$ cat src/rtl/strand_deserializer.sv
// ---------------------------------------------------------------------------
// strand_deserializer
//
// Front end of the BCH decode path for DNA reads. Nucleotides arrive one per
// valid/ready handshake; 32 of them are packed MSB-first into a 64-bit
// codeword, which is handed to the decoder with a one-cycle start pulse. Once
// the decoder reports completion, its 39-bit payload is offered downstream on
// a valid/ready port. Strands of the wrong length never reach the decoder:
// they are discarded and reported with a one-cycle frame_err pulse.
//
// Ports
//   clk              system clock (single domain)
//   resetN           asynchronous active-low reset
//   nuc_valid        nucleotide present on nuc
//   nuc[1:0]         nucleotide code A=00 C=01 G=10 T=11
//   nuc_last         final nucleotide of a strand (qualified by nuc_valid)
//   nuc_ready        block accepts a nucleotide this cycle
//   dec_start        one-cycle start pulse to the decoder
//   dec_message[63:0]  codeword for the decoder, held until the next load
//   dec_finish_flag  decoder finish flag (level)
//   dec_decoded_msg[38:0]  decoder payload
//   data_out[38:0]   decoded payload toward downstream
//   data_valid       data_out is valid
//   data_ready       downstream accepts data_out
//   frame_err        one-cycle pulse when a strand is dropped for length
//   strand_count     payloads delivered, wraps modulo 2^COUNT_W
// ---------------------------------------------------------------------------
module strand_deserializer #(
  parameter int COUNT_W = 16
) (
  input  logic               clk,
  input  logic               resetN,
  input  logic               nuc_valid,
  input  logic [1:0]         nuc,
  input  logic               nuc_last,
  output logic               nuc_ready,
  output logic               dec_start,
  output logic [63:0]        dec_message,
  input  logic               dec_finish_flag,
  input  logic [38:0]        dec_decoded_msg,
  output logic [38:0]        data_out,
  output logic               data_valid,
  input  logic               data_ready,
  output logic               frame_err,
  output logic [COUNT_W-1:0] strand_count
);

  typedef enum logic [2:0] {
    COLLECT   = 3'd0,
    DROP      = 3'd1,
    LAUNCH    = 3'd2,
    WAIT_DONE = 3'd3,
    OUTPUT    = 3'd4
  } state_t;

  localparam logic [4:0] LAST_INDEX = 5'd31;

  state_t              state_reg, state_next;
  logic [63:0]         shreg_reg, shreg_next;
  logic [4:0]          index_reg, index_next;
  logic [63:0]         msg_reg, msg_next;
  logic                seen_low_reg, seen_low_next;
  logic [38:0]         data_reg, data_next;
  logic [COUNT_W-1:0]  count_reg, count_next;

  // Handshake-facing outputs are registered so that every one of them sits
  // at zero while reset is asserted; their next values are decoded from the
  // next state, which keeps them aligned with the state register.
  logic                ready_reg, ready_next;
  logic                start_reg, start_next;
  logic                valid_reg, valid_next;
  logic                ferr_reg, ferr_next;

  logic                accept;
  logic [63:0]         shifted;

  assign accept = nuc_valid & ready_reg;

  // Shift-by-one-nucleotide view of the packing register. The newest code
  // enters at the bottom, so after 32 shifts the first nucleotide of the
  // strand sits in bits [63:62].
  assign shifted[1:0] = nuc;
  for (genvar gi = 1; gi < 32; gi++) begin : g_shift
    assign shifted[2*gi+1 -: 2] = shreg_reg[2*gi-1 -: 2];
  end

  // -------------------------------------------------------------------------
  // State and datapath registers
  // -------------------------------------------------------------------------
  always_ff @(posedge clk or negedge resetN) begin
    if (!resetN) begin
      state_reg    <= COLLECT;
      shreg_reg    <= '0;
      index_reg    <= '0;
      msg_reg      <= '0;
      seen_low_reg <= 1'b0;
      data_reg     <= '0;
      count_reg    <= '0;
      ready_reg    <= 1'b0;
      start_reg    <= 1'b0;
      valid_reg    <= 1'b0;
      ferr_reg     <= 1'b0;
    end else begin
      state_reg    <= state_next;
      shreg_reg    <= shreg_next;
      index_reg    <= index_next;
      msg_reg      <= msg_next;
      seen_low_reg <= seen_low_next;
      data_reg     <= data_next;
      count_reg    <= count_next;
      ready_reg    <= ready_next;
      start_reg    <= start_next;
      valid_reg    <= valid_next;
      ferr_reg     <= ferr_next;
    end
  end

  // -------------------------------------------------------------------------
  // Next-state and datapath logic
  // -------------------------------------------------------------------------
  always_comb begin
    state_next    = state_reg;
    shreg_next    = shreg_reg;
    index_next    = index_reg;
    msg_next      = msg_reg;
    seen_low_next = seen_low_reg;
    data_next     = data_reg;
    count_next    = count_reg;
    ferr_next     = 1'b0;

    unique case (state_reg)
      COLLECT: begin
        if (accept) begin
          shreg_next = shifted;
          index_next = index_reg + 5'd1;
          if (nuc_last) begin
            index_next = '0;
            if (index_reg == LAST_INDEX) begin
              // Exactly 32 nucleotides: freeze the codeword for the decoder.
              msg_next   = shifted;
              state_next = LAUNCH;
            end else begin
              ferr_next = 1'b1;
            end
          end else if (index_reg == LAST_INDEX) begin
            // Too long: the index wraps to zero here, and the remainder of
            // the strand is swallowed in DROP.
            state_next = DROP;
          end
        end
      end

      DROP: begin
        if (accept && nuc_last) begin
          ferr_next  = 1'b1;
          index_next = '0;
          state_next = COLLECT;
        end
      end

      LAUNCH: begin
        // The decoder's flag may still be high from the previous strand; a
        // completion only counts once the flag has been seen low.
        seen_low_next = 1'b0;
        state_next    = WAIT_DONE;
      end

      WAIT_DONE: begin
        if (!dec_finish_flag) begin
          seen_low_next = 1'b1;
        end else if (seen_low_reg) begin
          data_next  = dec_decoded_msg;
          state_next = OUTPUT;
        end
      end

      OUTPUT: begin
        if (valid_reg && data_ready) begin
          count_next = count_reg + {{(COUNT_W-1){1'b0}}, 1'b1};
          state_next = COLLECT;
        end
      end

      default: begin
        state_next = COLLECT;
      end
    endcase

    ready_next = (state_next == COLLECT) || (state_next == DROP);
    start_next = (state_next == LAUNCH);
    valid_next = (state_next == OUTPUT);
  end

  assign nuc_ready    = ready_reg;
  assign dec_start    = start_reg;
  assign dec_message  = msg_reg;
  assign data_out     = data_reg;
  assign data_valid   = valid_reg;
  assign frame_err    = ferr_reg;
  assign strand_count = count_reg;

endmodule

$ cat config.mk
export PLATFORM = asap7
export DESIGN_NAME = strand_deserializer
export DESIGN_NICKNAME = d
export VERILOG_FILES = /design/src/rtl/strand_deserializer.sv
export SDC_FILE = /design/constraint.sdc
export NUM_CORES = 1
export LEC_CHECK = 0
export ABC_AREA = 1
export BUFFER_PORTS_ARGS = -buffer_cell BUFx2_ASAP7_75t_R
export CAP_MARGIN = 20
export CORE_MARGIN = 1
export CORE_UTILIZATION = 45
export CORNER = BC
export DETAILED_ROUTE_END_ITERATION = 12
export GPL_TIMING_DRIVEN = 0
export HOLD_SLACK_MARGIN = 6.0
export PLACE_DENSITY = 0.67
export SLEW_MARGIN = 15
export SYNTH_ARGS = -nofsm -noshare
export SYNTH_HDL_FRONTEND = slang
export SYNTH_SLANG_ARGS = --single-unit
$ cat constraint.sdc
# times in ps, capacitances in fF
create_clock -name clk -period 440 [get_ports clk]
set_clock_uncertainty 5 [all_clocks]
set_input_delay 88 -clock clk [delete_from_list [all_inputs] [get_ports clk]]
set_output_delay 88 -clock clk [all_outputs]
set_load 2 [all_outputs]
==> summary.txt, run 1 <==
Run status
  – Outcome: complete, no violations

Run
  – Max_cap viols: 0

Global routing
  – First-pass GRT wire length: 4.02 mm
  – Vias in the first global route: 8183
  – Remaining global-route overflow: 0
  – Largest net degree at the start of global routing: 68
  – Total track usage: 8.04%

CTS
  – TritonCTS clock tree: done
  – CTS Buffer Depth: 2
  – Setup Fix Bufs, Post-CTS: 0
  – CTS buffer count: 17
  – Clk root buf: BUFx4
  – Clock transition at path regs: 15 ps
  – Clk sink count: 193
  – Worst skew pair latency: 64 ps
  – Post_cts resized: 0
  – Maximum level of the CTS H-tree: 4
  – Hold bufs inserted after CTS: 0

Cells and area
  – # nets final: 1361
  – Share of cells above drive strength 1: 29.2%
  – Max reg flops: 64
  – Fin util: 55.5%
  – Diodes inserted: 0
  – Post-Layout Cell Count: 1457
  – Fill cells: 1714
  – P&R area growth vs syn: 22.3%

Setup path
  – Required @ worst endpoint: 347 ps
  – Startpoint class of the critical path: register
  – CP startpoint: state_reg[2]
  – Critical path endpoint: data_valid
  – CP max-delay cell: DFFASRHQNx1
  – Worst-path fanout max: 4
  – Worst R2R End: shreg_reg[60]
  – Critical path data arrival time: 162 ps
  – Worst reg2reg path startpoint: state_reg[0]
  – Critical-path cell list: INVx4 > BUFx2
  – Top Family by Delay on Critical Path: flip-flops
  – Setup crit end kind: output port
  – Critical path depth: 2
  – Largest stage delay, worst path: 63 ps
  – Worst reg-to-reg path cell count: 6
  – Setup CP Type: reg -> out
  – WP buf/inv: 2
  – R2R setup slack: 224 ps

Power and ir drop
  – Leak: 89.8 nW
  – Pwr/cell area: 7580 nW/µm²
  – Worst vdd ir: 2920 µV
  – Tot Pwr: 0.00130 W

Synth
  – Mapped Avg Cell Area: 0.150 µm²
  – Post-synthesis cell type count: 32
  – Synthesized cell area: 140 µm²
  – Post-Synthesis Cells: 932
  – Part of the Yosys area used for sequential elements: 52.2%
  – Warnings from Yosys: 1
  – #FFs+latches synth: 193

Routing
  – Antenna violation net count after detailed routing: 0
  – Total Wirelength: 2.44 mm
  – DRC: 0
  – DRT iter0 DRCs: 177
  – Via count: 8414
  – M3 Wirelength: 1.16 mm
  – WL M4: 258 µm
  – Vias/cell: 5.77
  – Drt pass-1 iters: 3
  – M2 wire length: 951 µm
  – Routed WL per cell: 1.67 µm

Timing
  – RSZ-0062 raised after global routing: false
  – Max Freq: 3920 MHz
  – Worst-Margin Slew: 163 ps
  – Final Hold Vio Count: 0
  – Fin crit period: 255 ps
  – Max-slew headroom: 49.0%
  – Finish-stage setup viols: 0
  – Final hold slack: 26.7 ps
  – Max-slew violations: 0
  – Setup_tns: 0 ps
  – Final worst path period share: 58.0%

Floorplan
  – Die X: 19.7 µm
  – Core area: 309 µm²
  – Die Span Y: 19.7 µm
  – Full die area: 386 µm²
  – # rows: 65
  – Initial core utilization: 45.4%
  – IO Count: 170

Place
  – Number of buffers added on ports: 169
  – Detailed-placement wirelength estimate: 1.78 mm
  – Placed Cells: 1425
  – Gpl congestion: 0.536

Min path
  – Hold Crit Class: in -> async
## routing by layer
metal / GRT usage (%) / part of all wire, % / up-vias
M1: - / - / 3338
M2: 18.1 / 39 / 4611
M3: 15.4 / 47 / 381
M4: 4.08 / 11 / 84
M5: 2.13 / 3.0 / 0
M6: 0 / 0 / 0
M7: 0 / 0 / -
## cell usage in the layout, fill, tap and decap left out, types with 2 or more instances in the layout
master and count:
INVx1 195, DFFASRHQNx1 193, TIEHIx1 193, BUFx2 182, NAND2x1 122, NOR2x1 79, AO21x1 68, OAI21x1 67
NAND2x2 65, OA21x2 42, BUFx10 16, BUFx12f 13, XOR2x2 12, BUFx3 10, AND3x1 6, NOR2x2 5
BUFx12 5, INVx5 5, INVx4 4, AND2x2 4, BUFx6f 4, NOR3x1 4, BUFx4f 4, AOI21x1 4
INVx2 3, NAND3x1 3, OR3x1 2, OR2x2 2, AOI22x1 2, BUFx16f 2
## synthesized netlist by cell type (all sizes together)
library cell  instances  share of area [%]
AND2                  4               0.25
AND3                  7               0.52
AND4                  2               0.16
AO21                 68                4.2
AOI21                 4               0.33
AOI22                 2               0.21
BUF                  45                4.5
DFFASRHQN           193                 52
INV                 201                6.4
NAND2               187                 14
NAND3                 3               0.34
NOR2                 84                5.4
NOR3                  5               0.67
OA21                 42                3.1
OA211                 1              0.083
OAI21                67                5.6
OR2                   2               0.12
OR3                   2               0.12
TIEHI                 1              0.031
XOR2                 12                1.4
## power breakdown
| part | switching, W | total [W] | internal (W) |
|---|---|---|---|
| logic | 0.000109 | 0.000184 | 0.0000753 |
| clock network | 0.000264 | 0.000580 | 0.000317 |
| registers | 0.0000333 | 0.000535 | 0.000502 |
## final cells by class
type,instances,area (µm²),area share (%)
buffer,45,6.36,3.71
clock buffer,23,4.71,2.75
multi-input combinational,492,51.7,30.2
timing repair buffer,171,13.0,7.58
tap,130,3.79,2.21
inverter,201,8.95,5.22
tie,193,8.44,4.92
clock inverter,9,1.36,0.791
sequential,193,73.2,42.7
## worst min-delay path by stage
| stage | startpoint | slack [ps] | cells past startpoint | to |
|---|---|---|---|---|
| after global routing | data_ready | 23 | 2 | state_reg[2] |
| after floorplan | strand_count[11] | 36 | 1 | strand_count[11] |
| after global placement | strand_count[11] | 38 | 1 | strand_count[11] |
| after CTS | data_ready | 25 | 2 | state_reg[2] |
| after detailed placement | strand_count[11] | 38 | 1 | strand_count[11] |
| final | resetN | 27 | 1 | dec_message[26] |
## cells by family (layout without fill, tap and decap cells)
logic type,Yosys count,after routing,share of synthesized area [%]
AND/OR/NAND/NOR,296,296,22.0
AO/OA/AOI/OAI,184,184,13.5
flip-flops,193,193,52.2
XOR/XNOR,12,12,1.37
buffers and inverters,246,449,10.9
other,1,193,0.0312
## stage by stage
step	area (µm²)	setup WS (ps)
2_1_floorplan	149	225
3_3_place_gp	165	92.5
3_5_place_dp	165	197
4_1_cts	171	181
5_1_grt	171	176
6_report	171	185
Power figures use the tool's default switching activity.
==> inputs of run 2 (changes only) <==
==> constraint.sdc (replaced) <==
# times in ps, capacitances in fF
create_clock -name clk -period 250 [get_ports clk]
set_clock_uncertainty 5 [all_clocks]
set_input_delay 50 -clock clk [delete_from_list [all_inputs] [get_ports clk]]
set_output_delay 50 -clock clk [all_outputs]
set_load 2 [all_outputs]
==> run 2 against run 1 <==
  * Largest cell class unchanged
  * Final cell count is 5.9% higher
  * Critical path depth is the same
  * Worst setup slack lost 150 ps
  * Clock power rose by 76%
  * Hold slack got worse by 17 ps
  * Combinational power increased by 93%
  * Die area unchanged
==> summary.txt, run 2 (synthesis results as in run 1) <==
Floorplan
  – IO Count: 170 (unchanged)
  – Die X: 19.7 µm (unchanged)
  – # rows: 65 (unchanged)
  – Full die area: 386 µm² (unchanged)
  – Die Span Y: 19.7 µm (unchanged)
  – Core area: 309 µm² (unchanged)
  – Initial core utilization: 45.4% (unchanged)

Setup path
  – Setup crit end kind: output port
  – Worst reg2reg path startpoint: state_reg[0]
  – Critical-path cell list: INVx4 > BUFx2
  – CP max-delay cell: DFFASRHQNx1
  – Worst-path fanout max: 4 (unchanged)
  – Startpoint class of the critical path: register
  – R2R setup slack: 34 ps (-190 ps)
  – Setup CP Type: reg -> out
  – Critical path data arrival time: 163 ps (about the same)
  – Required @ worst endpoint: 195 ps (-152 ps)
  – Worst reg-to-reg path cell count: 6 (unchanged)
  – Top Family by Delay on Critical Path: flip-flops
  – Critical path depth: 2 (unchanged)
  – Largest stage delay, worst path: 63 ps (about the same)
  – WP buf/inv: 2 (unchanged)
  – Worst R2R End: shreg_reg[60]

Cells and area
  – Commonest non-fill, non-tap cells in the layout: BUFx2, INVx1, DFFASRHQNx1, TIEHIx1, NAND2x1
  – Commonest non-fill, non-tap cell in the layout: BUFx2
  – Share of cells above drive strength 1: 33.5% (+4.3 points)
  – Fin util: 57.5% (+2.0 points)
  – P&R area growth vs syn: 26.8%
  – Fill cells: 1671 (-2.5%)
  – Max reg flops: 64 (unchanged)
  – # nets final: 1447 (+6.3%)
  – Diodes inserted: 0 (unchanged)

CTS
  – Clock transition at path regs: 15 ps (about the same)
  – Maximum level of the CTS H-tree: 4 (unchanged)
  – Worst skew pair latency: 64 ps (about the same)
  – Clk root buf: BUFx4
  – Post_cts resized: 0 (unchanged)
  – CTS buffer count: 17 (unchanged)
  – CTS Buffer Depth: 2 (unchanged)
  – Clk sink count: 193 (unchanged)
  – Hold bufs inserted after CTS: 86 (+86)
  – Setup Fix Bufs, Post-CTS: 0 (unchanged)
  – TritonCTS clock tree: done

Place
  – Number of buffers added on ports: 169 (unchanged)
  – Gpl congestion: 0.536 (unchanged)
  – Place WS: 36.3 ps (-160 ps)
  – Detailed-placement wirelength estimate: 1.78 mm (unchanged)

Timing
  – Max Freq: 4600 MHz
  – Finish-stage setup viols: 0 (unchanged)
  – Max-slew violations: 0 (unchanged)
  – Final worst path period share: 87.0%
  – RSZ-0062 raised after global routing: false
  – PnR worst setup slack: 32.5 ps (-152 ps)
  – Worst-Margin Slew: 182 ps (+18.5 ps)
  – Fin crit period: 218 ps
  – Max-slew headroom: 43.3% (-5.8 points)
  – Final Hold Vio Count: 0 (unchanged)

Routing
  – Vias/cell: 5.76 (-0.21%)
  – Antenna violation net count after detailed routing: 0 (unchanged)
  – Total Wirelength: 2.53 mm (+3.7%)
  – Routed WL per cell: 1.64 µm (-2.1%)
  – Via count: 8892 (+5.7%)
  – DRC: 0 (unchanged)
  – DRT iter0 DRCs: 184 (+4.0%)
  – Drt pass-1 iters: 3 (unchanged)

Global routing
  – First-pass GRT wire length: 4.19 mm (+4.3%)
  – Total track usage: 8.35% (+0.31 points)
  – Remaining global-route overflow: 0 (unchanged)
  – Vias in the first global route: 8571 (+4.7%)
  – Largest net degree at the start of global routing: 68 (unchanged)

Power and ir drop
  – Pwr/cell area: 13000 nW/µm² (+72%)
  – Leak: 93.5 nW (+4.2%)
  – Worst vdd ir: 5320 µV (+82%)

Min path
  – Worst hold path depth: 4
  – Hold Crit Class: in -> reg
  – Hold path start: nuc[1]
  – Worst Hold End: dec_message[1]

Run
  – Max_cap viols: 0 (unchanged)

Run status
  – Outcome: complete, no violations
==> run 2: through the flow <==
stage	TNS (ps)	power [W]	cell area, µm²	instances	hold slack, ps
after floorplan	0	0.00120	149	1124	28.1
after global placement	-9149	0.00128	165	1423	37.6
after detailed placement	0	0.00128	165	1425	38.3
after CTS	0	0.00233	178	1543	7.27
after global routing	0	0.00239	178	1543	6.96
final	0	0.00232	178	1543	9.44
==> run 2: worst max-delay path by stage <==
| stage | from | endpoint | slack, ps |
|---|---|---|---|
| final | state_reg[2] | data_valid | 32 |
| after global routing | state_reg[2] | data_valid | 24 |
| after CTS | state_reg[2] | data_valid | 29 |
| after detailed placement | state_reg[0] | strand_count[6] | 36 |
| after global placement | resetN | data_out[12] | -60 |
| after floorplan | state_reg[0] | strand_count[6] | 55 |
==> run 2: where the power goes <==
part | internal, W | switching, W
clock | 0.000557 | 0.000464
sequential | 0.000883 | 0.0000588
combinational | 0.000155 | 0.000200
==> run 2: per-layer routing <==
layer / vias to the layer above / track usage [%] / wire [µm]
M7: - / 0 / 0
M5: 0 / 2.12 / 71
M2: 4850 / 18.9 / 958
M6: 0 / 0 / 0
M3: 446 / 16.2 / 1230
M1: 3510 / - / -
M4: 86 / 3.83 / 273
==> run 2: worst min-delay path: cells and delay by family <==
kind                   cells  cell delay, ps
buffers and inverters      2              25
and+or+nand+nor            2              15
==> run 2: area by class of cell <==
cell class / instances / area [µm²] / area share (%)
multi-input combinational: 492 / 51.7 / 29.1
sequential: 193 / 73.2 / 41.2
buffer: 45 / 6.36 / 3.58
timing repair buffer: 257 / 19.3 / 10.8
clock inverter: 9 / 1.36 / 0.763
inverter: 201 / 8.95 / 5.04
tie: 193 / 8.44 / 4.75
clock buffer: 23 / 4.71 / 2.65
tap: 130 / 3.79 / 2.13
==> inputs of run 3 (changes only) <==
--- a/config.mk
+++ b/config.mk
@@ -7,7 +7,7 @@
 export LEC_CHECK = 0
 export ABC_AREA = 1
 export BUFFER_PORTS_ARGS = -buffer_cell BUFx2_ASAP7_75t_R
-export CAP_MARGIN = 20
+export CAP_MARGIN = 30
 export CORE_MARGIN = 1
 export CORE_UTILIZATION = 45
 export CORNER = BC
@@ -15,6 +15,7 @@
 export GPL_TIMING_DRIVEN = 0
 export HOLD_SLACK_MARGIN = 6.0
 export PLACE_DENSITY = 0.67
+export REMOVE_ABC_BUFFERS = 1
 export SLEW_MARGIN = 15
 export SYNTH_ARGS = -nofsm -noshare
 export SYNTH_HDL_FRONTEND = slang
==> constraint.sdc (replaced) <==
# times in ps, capacitances in fF
create_clock -name clk -period 250 [get_ports clk]
set_clock_uncertainty 5 [all_clocks]
set_input_delay 0 -clock clk [delete_from_list [all_inputs] [get_ports clk]]
set_output_delay 0 -clock clk [all_outputs]
set_load 2 [all_outputs]
==> run 3 against run 2 <==
  * Core utilization is 4.0 points higher
  * Final cell count up 11%
  * Sequential cell count stayed put
  * Fmax down 9.6%
  * Power rose by 0.45%
  * First-iteration DRC count up 2.2%
  * Combinational power rose by 19%
  * Sequential share of layout area is 2.7 points lower
  * Clock power fell by 6%
  * Register-to-register slack worse by 25 ps
  * Non-clock buffer count rose by 169
  * Die area did not move
  * Critical path type is now reg -> reg
  * Largest cell class unchanged
==> summary.txt, run 3 (synthesis results as in run 1) <==
Run status
  – Outcome: complete, no violations

Timing
  – PnR worst setup slack: 9.40 ps (-23.1 ps)
  – Final Hold Vio Count: 0 (unchanged)
  – Max-slew violations: 0 (unchanged)
  – Max Freq: 4160 MHz (-9.6%)
  – RSZ-0062 raised after global routing: false
  – Worst-Margin Slew: 151 ps (-30.4 ps)
  – Max-slew headroom: 52.7% (+9.5 points)
  – Fin crit period: 241 ps (+23.1 ps)
  – Setup_tns: 0 ps (unchanged)
  – Final worst path period share: 96.2% (+9.2 points)
  – Finish-stage setup viols: 0 (unchanged)

Min path
  – Worst hold path depth: 8 (+4)
  – Hold path start: data_ready
  – Hold Crit Class: in -> reg
  – Worst Hold End: state_reg[2]

Cells and area
  – Commonest non-fill, non-tap cell in the layout: BUFx2
  – Diodes inserted: 0 (unchanged)
  – Commonest non-fill, non-tap cells in the layout: BUFx2, INVx1, DFFASRHQNx1, TIEHIx1, NAND2x1
  – # nets final: 1617 (+12%)
  – Fin util: 61.5% (+4.0 points)
  – Max reg flops: 64 (unchanged)
  – P&R area growth vs syn: 35.5%
  – Share of cells above drive strength 1: 40.6% (+7.1 points)

Place
  – Gpl congestion: 0.540 (+0.63%)
  – Number of buffers added on ports: 169 (unchanged)
  – Detailed-placement wirelength estimate: 1.67 mm (-6.2%)
  – Place WS: -14.9 ps (-51.1 ps)

Setup path
  – Worst reg-to-reg path cell count: 7 (+1)
  – Setup CP Type: reg -> reg
  – Worst reg2reg path startpoint: index_reg[1]
  – Required @ worst endpoint: 294 ps (+99 ps)
  – Critical path data arrival time: 284 ps (+122 ps)
  – CP max-delay cell: DFFASRHQNx1
  – Worst R2R End: dec_message[53]
  – Critical-path cell list: NOR2x2 > NAND2x2 > NOR2x2 > AND3x4 > INVx5 > OAI21x1 > NAND2x2
  – R2R setup slack: 9 ps (-25 ps)
  – Largest stage delay, worst path: 51 ps (-12 ps)
  – Setup crit end kind: register
  – Startpoint class of the critical path: register
  – Worst-path fanout max: 64 (+60)

Global routing
  – Total track usage: 9.59% (+1.2 points)
  – Remaining global-route overflow: 0 (unchanged)
  – Largest net degree at the start of global routing: 78 (+15%)
  – Vias in the first global route: 9614 (+12%)
  – First-pass GRT wire length: 4.79 mm (+14%)

Floorplan
  – Initial core utilization: 45.4% (unchanged)
  – Core area: 309 µm² (unchanged)
  – IO Count: 170 (unchanged)
  – Full die area: 386 µm² (unchanged)
  – Die Span Y: 19.7 µm (unchanged)
  – Die X: 19.7 µm (unchanged)
  – # rows: 65 (unchanged)

Routing
  – Total Wirelength: 2.95 mm (+17%)
  – Drt pass-1 iters: 4 (+1)
  – DRT iter0 DRCs: 188 (+2.2%)
  – DRC: 0 (unchanged)
  – Antenna violation net count after detailed routing: 0 (unchanged)
  – Via count: 10055 (+13%)
  – Vias/cell: 5.87 (+1.9%)
  – Routed WL per cell: 1.72 µm (+5.1%)

CTS
  – Maximum level of the CTS H-tree: 4 (unchanged)
  – Worst skew pair latency: 65 ps (about the same)
  – Clock transition at path regs: 14 ps (about the same)
  – Clk root buf: BUFx4
  – TritonCTS clock tree: done
  – CTS Buffer Depth: 2 (unchanged)
  – CTS buffer count: 17 (unchanged)
  – Clk sink count: 193 (unchanged)

Run
  – Max_cap viols: 0 (unchanged)

Power and ir drop
  – Worst vdd ir: 5370 µV (+0.81%)
  – Pwr/cell area: 12300 nW/µm² (-6.0%)
  – Leak: 99.7 nW (+6.7%)
==> run 3: cell types whose count changed in the layout (fill, tap and decap cells not counted), sizes merged <==
cell / previous run / this run
INV: 208 / 210
BUF: 325 / 490
NAND2: 187 / 188
CKINVDC: 2 / 4
==> run 3: how the worst max path moves through the flow <==
stage                 startpoint               to  slack, ps  cells after the start
floorplan           state_reg[0]     index_reg[2]        -79                      6
global placement    state_reg[0]     index_reg[2]       -106                      6
detailed placement  state_reg[0]    shreg_reg[57]        -15                      8
CTS                 index_reg[1]  dec_message[53]          5                      7
global route        index_reg[1]  dec_message[53]          1                      7
finish              index_reg[1]  dec_message[53]          9                      7
==> run 3: critical path, delay by kind of cell (launching register included) <==
kind            cells  cell delay, ps
compound gates      1              21
simple gates        5              77
buf+inv             1              35
flops               1              51
==> run 3: report_power, final <==
part | switching (W) | leakage [nW] | total, W | internal [W]
clock network | 0.000490 | 4.75 | 0.000963 | 0.000473
registers | 0.0000590 | 20.9 | 0.000942 | 0.000883
logic | 0.000221 | 74.1 | 0.000424 | 0.000203
total | 0.000770 | 99.7 | 0.00233 | 0.00156
==> run 3: final cells by class <==
type / instances / area (µm²)
Clock inverter: 13 / 2.20
Tap cell: 130 / 3.79
Multi-Input combinational cell: 493 / 51.8
Fill cell: 1530 / 119
Timing Repair Buffer: 471 / 37.8
Tie cell: 193 / 8.44
Clock buffer: 19 / 3.83
Inverter: 201 / 8.98
Sequential cell: 193 / 73.2
==> run 3: per-layer routing <==
| metal | vias to the layer above | routed length (µm) | track usage [%] | part of all wire (%) |
|---|---|---|---|---|
| M7 | - | 0 | 0 | 0 |
| M4 | 99 | 374 | 4.74 | 13 |
| M1 | 3851 | - | - | - |
| M5 | 2 | 80 | 2.43 | 2.7 |
| M3 | 632 | 1480 | 19.7 | 50 |
| M2 | 5471 | 1010 | 20.1 | 34 |
| M6 | 0 | 3 | 0 | 0.10 |
==> run 3: metrics by stage <==
step	total power, W	cell area (µm²)	cells	hold WS [ps]
after floorplan	0.00119	142	1079	-21.9
after global routing	0.00240	190	1713	8.96
after CTS	0.00233	190	1709	6.27
final	0.00233	190	1713	11.6
after detailed placement	0.00128	163	1391	8.41
after global placement	0.00127	158	1378	8.08
==> run 3: what timing repair did <==
action,4_1_cts,5_1_grt
setup endpoints to repair,40,42
setup buffers,2,4
cloned,1,0
hold endpoints to repair,242,0
hold buffers,283,0
pin swaps,2,0
